File: src/rtl/cpu_pkg.sv
// Shared CPU constants and the program-loader state encoding.
// PROGLOADER_CHECKSUM_EN adds the checksum and error states.
package cpu_pkg;

    localparam int INSTR_W         = 18;
    localparam int ADDR_W          = 16;
    localparam int BYTES_PER_INSTR = 3;

    localparam logic [3:0] LD_HDR_HI = 4'd0;
    localparam logic [3:0] LD_HDR_LO = 4'd1;
    localparam logic [3:0] LD_B0     = 4'd2;
    localparam logic [3:0] LD_B1     = 4'd3;
    localparam logic [3:0] LD_B2     = 4'd4;
    localparam logic [3:0] LD_WR     = 4'd5;
    localparam logic [3:0] LD_DONE   = 4'd6;
`ifdef PROGLOADER_CHECKSUM_EN
    localparam logic [3:0] LD_CSUM   = 4'd7;
    localparam logic [3:0] LD_ERR    = 4'd8;
`endif

    // ST_WR is the one-cycle write bubble after each B2 byte.
    typedef enum logic [3:0] {
        ST_HDR_HI = LD_HDR_HI,
        ST_HDR_LO = LD_HDR_LO,
        ST_B0     = LD_B0,
        ST_B1     = LD_B1,
        ST_B2     = LD_B2,
        ST_WR     = LD_WR,
        ST_DONE   = LD_DONE
`ifdef PROGLOADER_CHECKSUM_EN
        , ST_CSUM = LD_CSUM,
        ST_ERR    = LD_ERR
`endif
    } ld_state_e;

    function automatic logic rx_open(input ld_state_e s);
        logic open;
        open = 1'b0;
        case (s)
            ST_HDR_HI, ST_HDR_LO, ST_B0, ST_B1, ST_B2: open = 1'b1;
`ifdef PROGLOADER_CHECKSUM_EN
            ST_CSUM: open = 1'b1;
`endif
            default: open = 1'b0;
        endcase
        return open;
    endfunction

endpackage

File: src/rtl/progloader_wordassembler.sv
// Collects three payload bytes into one 18-bit instruction word:
// B0[1:0] become the two top bits, then B1, then B2.
module wordassembler
    import cpu_pkg::*;
(
    input  logic               i_clock,
    input  logic               i_resetN,
    input  logic               i_clr,
    input  logic               i_byte_vld,
    input  logic [7:0]         i_byte,
    output logic [INSTR_W-1:0] o_word,
    output logic               o_word_vld
);

    logic [1:0]         idx_q, idx_d;
    logic [INSTR_W-9:0] shift_q, shift_d;

    always_comb begin
        idx_d      = idx_q;
        shift_d    = shift_q;
        o_word_vld = 1'b0;
        o_word     = {shift_q, i_byte};
        if (i_clr) begin
            idx_d   = '0;
            shift_d = '0;
        end else if (i_byte_vld) begin
            if (idx_q == 2'(BYTES_PER_INSTR - 1)) begin
                idx_d      = '0;
                o_word_vld = 1'b1;
            end else begin
                idx_d = idx_q + 2'd1;
            end
            if (idx_q == '0)
                shift_d = {8'd0, i_byte[1:0]};
            else
                shift_d = {shift_q[1:0], i_byte};
        end
    end

    always_ff @(posedge i_clock or negedge i_resetN) begin
        if (!i_resetN) begin
            idx_q   <= '0;
            shift_q <= '0;
        end else begin
            idx_q   <= idx_d;
            shift_q <= shift_d;
        end
    end

endmodule

File: src/rtl/progloader.sv
// Boot-stage program loader: byte stream -> 18-bit words -> instruction memory,
// holding the CPU until done. PROGLOADER_CHECKSUM_EN enables the trailing XOR check.
module progloader #(
    parameter int ADDR_W  = cpu_pkg::ADDR_W,
    parameter int INSTR_W = cpu_pkg::INSTR_W
) (
    input  logic               i_clock,
    input  logic               i_resetN,
    input  logic [7:0]         i_rxData,
    input  logic               i_rxValid,
    output logic               o_rxReady,
    input  logic               i_start,
    output logic               o_wEn,
    output logic [0:ADDR_W-1]  o_wAddr,
    output logic [0:INSTR_W-1] o_wData,
    output logic               o_cpuHold,
    output logic               o_done,
    output logic               o_error
);
    import cpu_pkg::*;

`ifdef PROGLOADER_CHECKSUM_EN
    localparam ld_state_e LOAD_END = ST_CSUM;
`else
    localparam ld_state_e LOAD_END = ST_DONE;
`endif

    ld_state_e          state_q, state_d;
    logic               rdy_q, rdy_d;
    logic               wen_q, wen_d;
    logic [ADDR_W-1:0]  waddr_q, waddr_d;
    logic [INSTR_W-1:0] wdata_q, wdata_d;
    logic               hold_q, hold_d;
    logic               done_q, done_d;
    logic [15:0]        count_q, count_d;
    logic               acc, restart, asm_vld, word_vld;
    logic [INSTR_W-1:0] word;
`ifdef PROGLOADER_CHECKSUM_EN
    logic [7:0]         csum_q, csum_d;
    logic               err_q, err_d;
`endif

    assign acc     = i_rxValid & rdy_q;
    assign asm_vld = acc && (state_q == ST_B0 || state_q == ST_B1 || state_q == ST_B2);

    wordassembler u_asm (
        .i_clock    (i_clock),
        .i_resetN   (i_resetN),
        .i_clr      (restart),
        .i_byte_vld (asm_vld),
        .i_byte     (i_rxData),
        .o_word     (word),
        .o_word_vld (word_vld)
    );

    always_comb begin
        state_d = state_q;
        wen_d   = 1'b0;
        waddr_d = waddr_q;
        wdata_d = wdata_q;
        count_d = count_q;
        restart = 1'b0;
`ifdef PROGLOADER_CHECKSUM_EN
        csum_d  = (acc && state_q != ST_CSUM) ? (csum_q ^ i_rxData) : csum_q;
`endif
        case (state_q)
            ST_HDR_HI: if (acc) begin
                count_d[15:8] = i_rxData;
                state_d       = ST_HDR_LO;
            end
            // A zero count still passes through the bubble so timing matches a write.
            ST_HDR_LO: if (acc) begin
                count_d[7:0] = i_rxData;
                state_d      = ({count_q[15:8], i_rxData} == 16'd0) ? ST_WR : ST_B0;
            end
            ST_B0: if (acc) state_d = ST_B1;
            ST_B1: if (acc) state_d = ST_B2;
            ST_B2: if (acc) state_d = ST_WR;
            ST_WR: begin
                if (wen_q) waddr_d = waddr_q + ADDR_W'(1);
                state_d = (count_q == 16'd0) ? LOAD_END : ST_B0;
            end
            ST_DONE: if (i_start) restart = 1'b1;
`ifdef PROGLOADER_CHECKSUM_EN
            ST_CSUM: if (acc) state_d = (i_rxData == csum_q) ? ST_DONE : ST_ERR;
            ST_ERR:  if (i_start) restart = 1'b1;
`endif
            default: state_d = ST_HDR_HI;
        endcase

        if (word_vld) begin
            wen_d   = 1'b1;
            wdata_d = word;
            count_d = count_q - 16'd1;
        end

        if (restart) begin
            state_d = ST_HDR_HI;
            waddr_d = '0;
            count_d = '0;
`ifdef PROGLOADER_CHECKSUM_EN
            csum_d  = '0;
`endif
        end

        rdy_d  = rx_open(state_d);
        hold_d = (state_d != ST_DONE);
        done_d = (state_d == ST_DONE) && (state_q != ST_DONE);
`ifdef PROGLOADER_CHECKSUM_EN
        err_d  = (state_d == ST_ERR);
`endif
    end

    always_ff @(posedge i_clock or negedge i_resetN) begin
        if (!i_resetN) begin
            state_q <= ST_HDR_HI;
            rdy_q   <= 1'b0;
            wen_q   <= 1'b0;
            waddr_q <= '0;
            wdata_q <= '0;
            hold_q  <= 1'b1;
            done_q  <= 1'b0;
            count_q <= '0;
`ifdef PROGLOADER_CHECKSUM_EN
            csum_q  <= '0;
            err_q   <= 1'b0;
`endif
        end else begin
            state_q <= state_d;
            rdy_q   <= rdy_d;
            wen_q   <= wen_d;
            waddr_q <= waddr_d;
            wdata_q <= wdata_d;
            hold_q  <= hold_d;
            done_q  <= done_d;
            count_q <= count_d;
`ifdef PROGLOADER_CHECKSUM_EN
            csum_q  <= csum_d;
            err_q   <= err_d;
`endif
        end
    end

    assign o_rxReady = rdy_q;
    assign o_wEn     = wen_q;
    assign o_wAddr   = waddr_q;
    assign o_wData   = wdata_q;
    assign o_cpuHold = hold_q;
    assign o_done    = done_q;
`ifdef PROGLOADER_CHECKSUM_EN
    assign o_error   = err_q;
`else
    assign o_error   = 1'b0;
`endif

endmodule

File: config.mk
export PLATFORM = asap7
export DESIGN_NAME = progloader
export DESIGN_NICKNAME = d
export VERILOG_FILES = /design/src/rtl/cpu_pkg.sv /design/src/rtl/progloader_wordassembler.sv /design/src/rtl/progloader.sv
export SDC_FILE = /design/constraint.sdc
export NUM_CORES = 1
export LEC_CHECK = 0
export CAP_MARGIN = 5
export CORE_ASPECT_RATIO = 0.8
export CORE_MARGIN = 1.2
export CORE_UTILIZATION = 34
export CORNER = BC
export DETAILED_ROUTE_END_ITERATION = 10
export DONT_BUFFER_PORTS = 1
export PLACE_DENSITY = 0.58
export SYNTH_ARGS = -nofsm -noshare
export SYNTH_HDL_FRONTEND = slang
export SYNTH_SLANG_ARGS = --single-unit
File: constraint.sdc
# times in ps, capacitances in fF
create_clock -name i_clock -period 610 [get_ports i_clock]
set_clock_uncertainty 10 [all_clocks]
set_input_delay 61 -clock i_clock [delete_from_list [all_inputs] [get_ports i_clock]]
set_output_delay 61 -clock i_clock [all_outputs]
set_load 1 [all_outputs]
Word level (Yosys, flattened, before mapping). Cells that the tools add are included.

ROM bits: 0. Register bits after elaboration: 70. Logic and storage cells: 78. Input bits: 12. Memories: 0. Output and inout port bits: 39. Bits in latches: 0. RAM bits: 0.

Bitwise operators: 1. Reductions and logical operators: 19. Divide/modulo/power cells: 0. Shift-type cells: 0. $lt $le $gt $ge: 0. $mul: 0. Eq/ne operators: 14. Mux-type cells: 30. Add/sub/neg operators: 3.

Operator list (count): two-way mux 16 bit (5); zero test 16 bit (2); two-way mux 10 bit (3); case mux 4 bit (7 select lines) (1); two-way mux 4 bit (6); two-way mux 8 bit (3); == test 4 x 3 -> 1 bit (second input constant) (5); adder 16 x 1 -> 16 bit (second input constant) (1); == test 4 x 2 -> 1 bit (second input constant) (4); subtractor 16 x 1 -> 16 bit (second input constant) (1); nonzero test 3 bit (3); == test 4 x 1 -> 1 bit (second input constant) (2); zero test 4 bit (2); inequality test 4 x 3 -> 1 bit (second input constant) (2); two-way mux 1 bit (7); two-way mux 2 bit (3); two-way mux 3 bit (2); AND reduction 2 bit (3); nonzero test 2 bit (3); OR reduction 5 bit (1); adder 2 x 1 -> 2 bit (second input constant) (1); == test 2 bit (second input constant) (1); logical AND 1 bit (2); zero test 2 bit (1); other kinds (2) (3).

Logic depth before layout (Yosys ltp). Gate-level depths: netlist (run 1).

Depth after elaboration: 8. Gate-level depth with buffers: 9. Mapped depth without buffers: 7.

Hierarchy. Synthesis (run 1) repeated with hierarchy kept, for this count alone.

Cell total of the unflattened synthesis: 428. Area total of the unflattened synthesis: 57.970 um2.

Modules (own cells, without submodules): progloader (instances 1, cells an instance 355, seq. area each 21.608 um2, area each 48.435 um2); wordassembler (instances 1, cells an instance 73, seq. area each 4.549 um2, area each 9.535 um2).

Worst setup path before layout (run 1). OpenSTA, ideal clock, no wires.

Path kind: reg2reg. Start: register waddr_q[1] (netlist: o_wAddr[14]). End: register waddr_q[13] (netlist: o_wAddr[2]). Buffers on the path: 1. Arrival time: 217.6 ps. Period minus slack after synthesis: 242.3 ps. Cell stages (with the launch flop): 8. Setup slack: 367.7 ps. Required time: 585.2 ps. Library setup time: 14.8 ps. Path through: DFFASRHQNx1 -> OR3x1 -> OR5x1 -> OR4x1 -> BUFx3 -> OR4x1 -> NAND2x1 -> AND3x2.

Longest elaborated chain between the ends: 4.

RTL lines: start, declared (line progloader.sv:31) `logic [ADDR_W-1:0] waddr_q, waddr_d;`; start signal, assigned (line progloader.sv:132) `waddr_q <= waddr_d;`; adder 16 x 1 -> 16 bit (line progloader.sv:80) `if (wen_q) waddr_d = waddr_q + ADDR_W'(1);`; two-way mux 16 bit (line progloader.sv:80); two-way mux 16 bit (line progloader.sv:66) `case (state_q)`; two-way mux 16 bit (line progloader.sv:97) `if (restart) begin`.

Every way passes these cells. The select of a mux whose other input is x is not followed. A chain may end at the register's enable or synchronous reset.

Worst setup path in the final report (run 1).
Start: register state_q[0]. End: register count_q[11].

Longest elaborated chain between the ends: 8. Elaborated cells between the ends (all ways): 16. Those cells by class: eq/ne (4); mux (5); reduce/logical (7).

RTL lines: start, declared (line progloader.sv:28) `ld_state_e state_q, state_d;`; start signal, assigned (line progloader.sv:129) `state_q <= state_d;`; == test 4 x 2 -> 1 bit (line progloader.sv:44) `assign asm_vld = acc && (state_q == ST_B0 || state_q == ST_B1 || state_q == ST_B2);`; logical OR 1 bit (2 in a row) (line progloader.sv:44); logical AND 1 bit (line progloader.sv:44); two-way mux 1 bit (line progloader_wordassembler.sv:26) `end else if (i_byte_vld) begin`; two-way mux 1 bit (line progloader_wordassembler.sv:23) `if (i_clr) begin`; nonzero test 3 bit (no line) or two-way mux 16 bit (tied branches); AND reduction 2 bit (no line) or two-way mux 16 bit (tied branches); end signal, assigned (line progloader.sv:136) `count_q <= count_d;`; end, declared (line progloader.sv:35) `logic [15:0] count_q, count_d;`.

Several ways; a longest one is shown, not always the timed one.

==> results of run 1 <==
final cells by class:
cell class                      count  area share
Clock buffer                        9      0.0153
Inverter                           71      0.0526
Sequential cell                    69       0.435
Clock inverter                      7      0.0150
Tap cell                           82      0.0398
Tie cell                           70      0.0509
Timing Repair Buffer               11      0.0136
Multi-Input combinational cell    226       0.378
placed cells by master, fill, tap and decap left out, types with 6 or more instances in the layout:
cell type,netlist,final
AO22x1,9,9
XNOR2x2,8,8
AND3x1,28,28
NOR2x1,7,7
AO21x1,39,39
BUFx4,0,9
OAI21x1,6,6
AND4x1,7,7
BUFx2,16,10
OA21x2,13,13
AND2x2,21,21
DFFASRHQNx1,69,69
TIEHIx1,1,69
AOI21x1,6,6
OR3x1,12,12
INVx1,68,68
NAND2x1,24,24
OR4x1,10,10
AO32x1,14,14
layer usage:
metal	global-route usage	wire, um	up-vias
M3	0.117	516	230
M6	0	0	0
M2	0.137	432	2095
M5	0.0205	46	0
M7	0	0	-
M4	0.0249	103	53
M1	-	-	1385
flip-flops by register name, summed over array words and instances (netlist names):
| name | count |
|---|---|
| u_asm.idx_q | 2 |
| o_rxReady | 1 |
| o_wAddr | 16 |
| o_cpuHold | 1 |
| count_q | 16 |
| u_asm.shift_q | 10 |
| o_done | 1 |
| o_wEn | 1 |
| state_q | 3 |
| o_wData | 18 |
path summary, 6_finish.rpt:
kind | from | endpoint | slack [ps] | cells after the start
min in group asynchronous | i_resetN | o_wAddr[11] | 44 | 1
worst min register to register | o_wAddr[1] | o_wAddr[1] | 32 | 1
worst max-delay path | state_q[0] | count_q[11] | 244 | 7
worst min-delay path | i_rxData[7] | count_q[7] | 7 | 1
max in group asynchronous | i_resetN | o_cpuHold | 476 | 1
worst max register to register | state_q[0] | count_q[11] | 244 | 7
synth_stat cells:
| cell | instances | area share |
|---|---|---|
| AO22x1 | 9 | 0.022 |
| OR3x1 | 12 | 0.020 |
| OR5x1 | 3 | 0.0065 |
| AND4x1 | 7 | 0.013 |
| XNOR2x2 | 8 | 0.024 |
| AND3x1 | 28 | 0.046 |
| INVx3 | 1 | 0.0014 |
| OAI21x1 | 6 | 0.013 |
| OR4x1 | 10 | 0.019 |
| AO21x1 | 39 | 0.064 |
| TIEHIx1 | 1 | 0.00082 |
| OA21x2 | 13 | 0.025 |
| TIELOx1 | 1 | 0.00082 |
| AO221x1 | 2 | 0.0054 |
| INVx2 | 2 | 0.0022 |
| AOI21x1 | 6 | 0.013 |
| BUFx2 | 16 | 0.022 |
| NAND2x1 | 24 | 0.039 |
| AND2x2 | 21 | 0.034 |
| AO32x1 | 14 | 0.030 |
| NOR2x1 | 7 | 0.011 |
| OA211x2 | 3 | 0.0065 |
| NOR3x1 | 1 | 0.0030 |
| AND3x2 | 1 | 0.0019 |
| DFFASRHQNx1 | 69 | 0.49 |
| INVx1 | 68 | 0.056 |
| AND5x1 | 4 | 0.0087 |
| BUFx3 | 3 | 0.0049 |
| AOI211x1 | 2 | 0.0065 |
| OR2x2 | 4 | 0.0065 |
| OA22x2 | 2 | 0.0054 |
stage by stage:
step	hold WS (ps)	area [um2]
CTS	0.243	59.8
global route	3.13	60.1
global placement	32.0	57.6
finish	6.56	60.1
detailed placement	31.9	57.6
floorplan	25.2	56.5
power by group through the flow:
| stage | clock network [mW] | registers (mW) | logic [mW] |
|---|---|---|---|
| global placement | 0 | 0.310 | 0.275 |
| finish | 0.119 | 0.307 | 0.281 |
| floorplan | 0 | 0.294 | 0.270 |
| CTS | 0.122 | 0.307 | 0.281 |
| global route | 0.127 | 0.312 | 0.296 |
| detailed placement | 0 | 0.311 | 0.277 |
cell families (layout without fill, tap and decap cells):
logic type                Yosys count  count (layout)
AOI/OAI and AO/OA                  96              96
buffers and inverters              90              98
and+or+nand+nor                   122             122
DFF                                69              69
other                               2              70
xor gates and xnor gates            8               8
timing repair:
item,CTS,global route
resized for setup,0,0
hold buffers,5,5
hold endpoints to repair,73,5
worst max-delay path, stage by stage, from the launching register on:
cell         delay, ps
DFFASRHQNx1         64
INVx2               23
OR3x1               21
AO21x1              81
INVx2               55
OR3x1               52
NAND2x1             17
AO32x1              20
==> impl_metrics.json, run 1 <==
{
  "totalPowerFinal_mw": 0.707,
  "postCtsSetupBuffers": 0,
  "hold_viol": 0,
  "clock-root-buffer": "BUFx4",
  "critPathLaunchType": "register",
  "vias": 3763,
  "p_clk_frac": 0.168,
  "slew_violations": 0,
  "first_iter_violations": 100,
  "syn_inst": 387,
  "hpwlAfterDp_um": 750,
  "drtAntennaViolNets": 0,
  "leakage_nw": 26.2,
  "synth_comb_area_leader": "simple AND/OR/NAND/NOR gates",
  "combPwrFrac": 0.398,
  "final.setup.tns_ps": 0,
  "p_int_mw": 0.429,
  "drive_gt1_frac": 0.177,
  "cp.required_ps": 637,
  "fin_crit_sh": 0.601,
  "totalWireLength_um": 1100,
  "setup_ws_ps": 244,
  "grt_setup_unrepaired": "false",
  "htreeDepth": 3,
  "status": "completed",
  "viasPerCell": 6.90,
  "fin_nets": 470,
  "end_kind": "register",
  "clk_pin_slew_ps": 19,
  "powerDensity_mw_per_mm2": 11800,
  "ff_latch_area_um2": 26.2,
  "fill_cells": 762,
  "critPathMaxFanout": 31,
  "rows": 41,
  "instances_no_fill": 545,
  "synth.distinct_cells": 31,
  "p_sw_mw": 0.278,
  "die_y_um": 13.6,
  "pwr-share-seq": 0.434,
  "core_area_um2": 155,
  "synth_simple_gate_area_share": 0.209,
  "synth-compound-area-share": 0.191,
  "grt_max_degree": 70,
  "cap_violations": 0,
  "finalCriticalPeriod_ps": 366,
  "wl_per_cell_um": 2.02,
  "initial_core_util": 0.346,
  "setup.worst_path.class": "register to register",
  "yosysWarnings": 1,
  "finalSetupViolations": 0,
  "io_pins": 51,
  "synth_adder_area_share": 0,
  "place_congestion": 0.584,
  "cts_buffer_depth": 2,
  "peakVddDrop_mv": 2.97,
  "route.detailed.drc": 0,
  "preCtsSetupSlack_ps": 252,
  "multi_input_area_um2": 22.7,
  "hold_path_class": "primary input to register",
  "arrival_ps": 393,
  "syn_area_um2": 53.6,
  "gr-total-overflow": 0,
  "p_sw_frac": 0.393,
  "clk_latency_ps": 49,
  "cts_tree": "done",
  "post-place-cells": 519,
  "firstDrtPassIters": 4,
  "synth_xor_area_frac": 0.0240,
  "synth-seq-cells": 69,
  "slew_headroom": 0.205,
  "die_x_um": 16.4,
  "worst_slew_pin_slew_ps": 254,
  "max_freq_mhz": 2730,
  "cts.sinks": 69,
  "cts_buffers": 9,
  "antennaDiodeCount": 0,
  "grt_usage": 0.0610,
  "ys_seq_area_frac": 0.488,
  "dieArea_um2": 224,
  "first_global_vias": 3360,
  "final_core_util": 0.388,
  "grt_pass1_wl_um": 1710,
  "io_buffers": 0,
  "syn_area_per_cell_um2": 0.138,
  "syn2layout_area_growth_pct": 12.3
}
(Power assumes the default switching activity.)
==> run 2, diff against run 1 <==
--- a/config.mk
+++ b/config.mk
@@ -12,7 +12,7 @@
 export CORNER = BC
 export DETAILED_ROUTE_END_ITERATION = 10
 export DONT_BUFFER_PORTS = 1
-export PLACE_DENSITY = 0.58
+export PLACE_DENSITY = 0.6
 export SYNTH_ARGS = -nofsm -noshare
 export SYNTH_HDL_FRONTEND = slang
 export SYNTH_SLANG_ARGS = --single-unit
==> constraint.sdc (replaced) <==
# times in ps, capacitances in fF
create_clock -name i_clock -period 295 [get_ports i_clock]
set_clock_uncertainty 10 [all_clocks]
set_input_delay 29.5 -clock i_clock [delete_from_list [all_inputs] [get_ports i_clock]]
set_output_delay 29.5 -clock i_clock [all_outputs]
set_load 1 [all_outputs]
==> run 2 against run 1 <==
  * Cell count grew 4.2%
  * Non-clock buffer count grew 23
  * Register-to-register slack lost 200 ps
  * Combinational power grew 130%
  * Largest power group is now combinational cells
  * Sequential share of layout area shrank 1.3 points
  * Clock power grew 130%
  * Hold slack lost 4.1 ps
==> impl_metrics.json, run 2 (synthesized netlist as in run 1, its figures left out) <==
{
  "status": "completed",
  "clock-root-buffer": "BUFx4",
  "drive_gt1_frac": 0.216,
  "first_iter_violations": 99,
  "cts_buffer_depth": 2,
  "powerDensity_mw_per_mm2": 24700,
  "holdWs_ps": 2.41,
  "drtAntennaViolNets": 0,
  "cp.required_ps": 319,
  "clk_pin_slew_ps": 18,
  "grt_setup_unrepaired": "false",
  "io_pins": 51,
  "viasPerCell": 6.87,
  "fin_nets": 493,
  "end_kind": "register",
  "vias": 3902,
  "slew_violations": 0,
  "core_area_um2": 155,
  "rows": 41,
  "ctsResizeCount": 0,
  "finalSetupViolations": 0,
  "clk_latency_ps": 48,
  "die_y_um": 13.6,
  "cts_buffers": 9,
  "pwr-share-seq": 0.408,
  "p_clk_frac": 0.178,
  "place_congestion": 0.569,
  "largest_register_ffs": 18,
  "worst_slew_pin_slew_ps": 272,
  "cap_violations": 0,
  "initial_core_util": 0.346,
  "instances_no_fill": 568,
  "hpwlAfterDp_um": 761,
  "critPathLaunchType": "register",
  "die_x_um": 16.4,
  "p_sw_frac": 0.376,
  "syn2layout_area_growth_pct": 15.7,
  "max_freq_mhz": 3910,
  "grt_pass1_wl_um": 1770,
  "multi_input_area_um2": 22.7,
  "slew_headroom": 0.151,
  "postCtsSetupBuffers": 0,
  "combPwrFrac": 0.414,
  "r2r_slack_ps": 39,
  "first_global_vias": 3461,
  "fin_crit_sh": 0.867,
  "dieArea_um2": 224,
  "hold_viol": 0,
  "grt_usage": 0.0634,
  "hold_depth": 3,
  "io_buffers": 0,
  "antennaDiodeCount": 0,
  "totalPowerFinal_mw": 1.53,
  "setup.worst_path.class": "register to register",
  "hold_path_class": "primary input to register",
  "grt_max_degree": 70,
  "ff2ff_path_depth": 6,
  "arrival_ps": 280,
  "gr-total-overflow": 0,
  "peakVddDrop_mv": 6.28,
  "post-place-cells": 525,
  "totalWireLength_um": 1140,
  "ff_latch_area_um2": 26.2,
  "route.detailed.drc": 0,
  "most-common-layout-cells": "DFFASRHQNx1 (69), TIEHIx1 (69), INVx1 (68)",
  "cts.sinks": 69,
  "wl_per_cell_um": 2.01,
  "p_int_mw": 0.956,
  "cts_tree": "done",
  "firstDrtPassIters": 4,
  "fill_cells": 774,
  "critPathMaxFanout": 27,
  "finalCriticalPeriod_ps": 256,
  "leakage_nw": 28.0,
  "final.setup.tns_ps": 0,
  "p_sw_mw": 0.576,
  "htreeDepth": 3
}
## run 2: cell count changes in the layout (fill, tap and decap cells not counted)
cell          change
BUFx2            +17
BUFx3             +6
BUFx12            +2
INVx3             -2
INVx4             +2
CKINVDCx6p67      -1
INVx5             -1
## run 2: path summary, 6_finish.rpt
kind | start | to
setup / recovery | state_q[2] | o_wData[11]
hold / removal | i_rxData[2] | o_wData[15]
setup reg to reg | state_q[2] | o_wData[11]
hold reg to reg | o_wAddr[1] | o_wAddr[1]
max in group asynchronous | i_resetN | o_wData[11]
min in group asynchronous | i_resetN | o_wAddr[9]
## run 2: stage by stage
stage / utilization / cell area (um2) / setup WS, ps
after global routing: 0.400 / 62.0 / 34.4
after CTS: 0.400 / 61.9 / 44.2
after global placement: 0.375 / 58.1 / 51.7
after floorplan: - / 56.5 / 52.7
after detailed placement: 0.375 / 58.1 / 48.7
final: 0.400 / 62.0 / 39.2
## run 2: final cells by class
type	count	share of cell area
clock inverter	5	0.00777
inverter	71	0.0511
tap	82	0.0386
multi-input combinational	226	0.367
tie	70	0.0494
sequential	69	0.422
clock buffer	11	0.0224
timing repair buffer	34	0.0417
## run 2: timing repair
action                                  in CTS  in global routing
hold buffers                                26                  1
endpoints found under the setup margin       0                  0
endpoints found under the hold margin      102                  1
## run 2: per-layer routing
metal | vias up | track usage | wire (um)
M1 | 1431 | - | -
M3 | 268 | 0.120 | 528
M6 | 0 | 0 | 0
M5 | 0 | 0.0276 | 60
M2 | 2145 | 0.143 | 421
M4 | 58 | 0.0218 | 131
M7 | - | 0 | 0
## run 2: critical path, stage by stage (launching register included)
cell and delay (ps):
DFFASRHQNx1 69, OR3x1 33, AO21x1 22, INVx2 23
BUFx3 35, AND2x2 24, AO21x1 11
## run 2: power groups by stage
stage | clock network, mW | logic, mW | registers (mW)
2_1_floorplan | 0 | 0.558 | 0.609
3_3_place_gp | 0 | 0.588 | 0.631
3_5_place_dp | 0 | 0.592 | 0.631
4_1_cts | 0.278 | 0.635 | 0.623
5_1_grt | 0.289 | 0.668 | 0.633
6_report | 0.273 | 0.634 | 0.625
==> run 3, diff against run 2 <==
--- a/config.mk
+++ b/config.mk
@@ -6,13 +6,15 @@
 export NUM_CORES = 1
 export LEC_CHECK = 0
 export CAP_MARGIN = 5
+export CELL_PAD_IN_SITES_DETAIL_PLACEMENT = 1
+export CELL_PAD_IN_SITES_GLOBAL_PLACEMENT = 1
 export CORE_ASPECT_RATIO = 0.8
 export CORE_MARGIN = 1.2
 export CORE_UTILIZATION = 34
 export CORNER = BC
 export DETAILED_ROUTE_END_ITERATION = 10
 export DONT_BUFFER_PORTS = 1
-export PLACE_DENSITY = 0.6
+export PLACE_DENSITY = 0.69
 export SYNTH_ARGS = -nofsm -noshare
 export SYNTH_HDL_FRONTEND = slang
 export SYNTH_SLANG_ARGS = --single-unit
==> run 3 against run 2 <==
  * Combinational power rose by 2%
  * Largest power group unchanged
  * Non-clock buffer count unchanged
  * Critical path type unchanged
  * First-iteration DRC count down 14%
  * Register-to-register slack improved by 12 ps
  * Maximum frequency grew 5.0%
  * Critical endpoint is now o_wAddr[7]
==> impl_metrics.json, run 3 (synthesized netlist as in run 1, its figures left out) <==
{
  "status": "completed",
  "leakage_nw": 28.1,
  "cts_tree": "done",
  "final.setup.tns_ps": 0,
  "io_pins": 51,
  "fin_crit_sh": 0.825,
  "critPathLaunchType": "register",
  "first_iter_violations": 85,
  "hold_depth": 3,
  "die_y_um": 13.6,
  "dpl-instance-area_um2": 58.3,
  "critical_path.max_stage_delay_ps": 49,
  "route.detailed.drc": 0,
  "finalSetupViolations": 0,
  "dieArea_um2": 224,
  "fin_nets": 493,
  "cts.sinks": 69,
  "slew_violations": 0,
  "r2r_start": "o_wAddr[14]",
  "clk_latency_ps": 48,
  "wl_per_cell_um": 2.09,
  "first_global_vias": 3604,
  "cap_violations": 0,
  "hold_start": "i_rxValid",
  "fin_area_um2": 61.9,
  "cp_common_cell": "OR5x1",
  "most-common-layout-cells": "DFFASRHQNx1 (69), TIEHIx1 (69), INVx1 (68)",
  "hold_path_class": "primary input to register",
  "ff2ff_path_depth": 6,
  "die_x_um": 16.4,
  "drive_gt1_frac": 0.214,
  "cts_buffer_depth": 2,
  "hold_viol": 0,
  "initial_core_util": 0.346,
  "worst_slew_pin_slew_ps": 246,
  "hpwlAfterDp_um": 796,
  "cp.required_ps": 319,
  "peakVddDrop_mv": 5.78,
  "max_freq_mhz": 4110,
  "gr-total-overflow": 0,
  "io_buffers": 0,
  "hold_path_end": "o_rxReady",
  "powerDensity_mw_per_mm2": 24800,
  "antennaDiodeCount": 0,
  "regToRegEndpoint": "o_wAddr[7]",
  "slowest_stage": "DFFASRHQNx1",
  "core_area_um2": 155,
  "htreeDepth": 3,
  "vias": 3855,
  "cts_buffers": 9,
  "clk_pin_slew_ps": 17,
  "slew_headroom": 0.230,
  "crit_family": "simple AND/OR/NAND/NOR gates",
  "rows": 41,
  "arrival_ps": 268,
  "viasPerCell": 6.80,
  "grt_pass1_wl_um": 1870,
  "grt_setup_unrepaired": "false",
  "worstPathCellList": "OR3x1, OR5x1, OR2x2, OR5x1, XNOR2x2, AND2x2",
  "setup.worst_path.class": "register to register",
  "largest_register_ffs": 18,
  "end_kind": "register",
  "clock-root-buffer": "BUFx4",
  "totalWireLength_um": 1190,
  "firstDrtPassIters": 3,
  "place_congestion": 0.551,
  "syn2layout_area_growth_pct": 15.6,
  "grt_usage": 0.0669,
  "r2r_slack_ps": 51,
  "finalCriticalPeriod_ps": 244,
  "ctsResizeCount": 0,
  "path_buf_inv": 0,
  "grt_max_degree": 70,
  "drtAntennaViolNets": 0,
  "critPathMaxFanout": 6
}
==> run 3: worst max-delay path by stage <==
| stage | endpoint | from | depth (start not counted) | slack, ps |
|---|---|---|---|---|
| 2_1_floorplan | o_wAddr[2] | o_wAddr[14] | 7 | 53 |
| 3_3_place_gp | o_wAddr[7] | o_wAddr[14] | 6 | 59 |
| 3_5_place_dp | count_q[12] | count_q[0] | 6 | 55 |
| 4_1_cts | count_q[12] | count_q[0] | 6 | 53 |
| 5_1_grt | o_wAddr[2] | o_wAddr[14] | 6 | 47 |
| 6_report | o_wAddr[7] | o_wAddr[14] | 6 | 51 |
==> run 3: layout make-up <==
type                            instances  area (um2)
Clock buffer                           13        1.63
Clock inverter                          2       0.175
Fill cell                             974        92.9
Inverter                               71        3.16
Multi-Input combinational cell        226        22.7
Sequential cell                        69        26.2
Tap cell                               82        2.39
Tie cell                               70        3.06
Timing Repair Buffer                   34        2.61
==> run 3: what timing repair did <==
item | CTS | global route
setup endpoints to repair | 0 | 0
hold endpoints to repair | 102 | 0
hold buffers | 25 | 0
setup buffers | 0 | 0
==> run 3: report_power, final <==
part / total, mW / switching [mW] / internal [mW]
clock network: 0.270 / 0.129 / 0.142
registers: 0.618 / 0.108 / 0.510
logic: 0.645 / 0.327 / 0.318
total: 1.53 / 0.564 / 0.970
==> run 3: layer usage <==
metal,vias up,track usage,routed length (um)
M4,49,0.0209,78
M1,1430,-,-
M5,0,0.0263,60
M7,-,0,0
M3,174,0.128,557
M2,2202,0.154,487
M6,0,0,0
==> run 3: tightest hold or removal path, cell delays in order <==
cell and delay (ps):
AO21x1 13, AO21x1 15, AO21x1 15
==> run 3: through the flow <==
step / util / std cells / hold WS (ps) / power [mW] / worst slack, ps
finish: 0.400 / 567 / 1.61 / 1.53 / 51.5
global route: 0.400 / 567 / 0.000139 / 1.60 / 46.7
CTS: 0.400 / 567 / 0.853 / 1.54 / 52.8
detailed placement: 0.376 / 527 / 10.5 / 1.23 / 55.2
global placement: 0.376 / 527 / 10.6 / 1.22 / 58.6
floorplan: - / 455 / -6.29 / 1.17 / 52.7
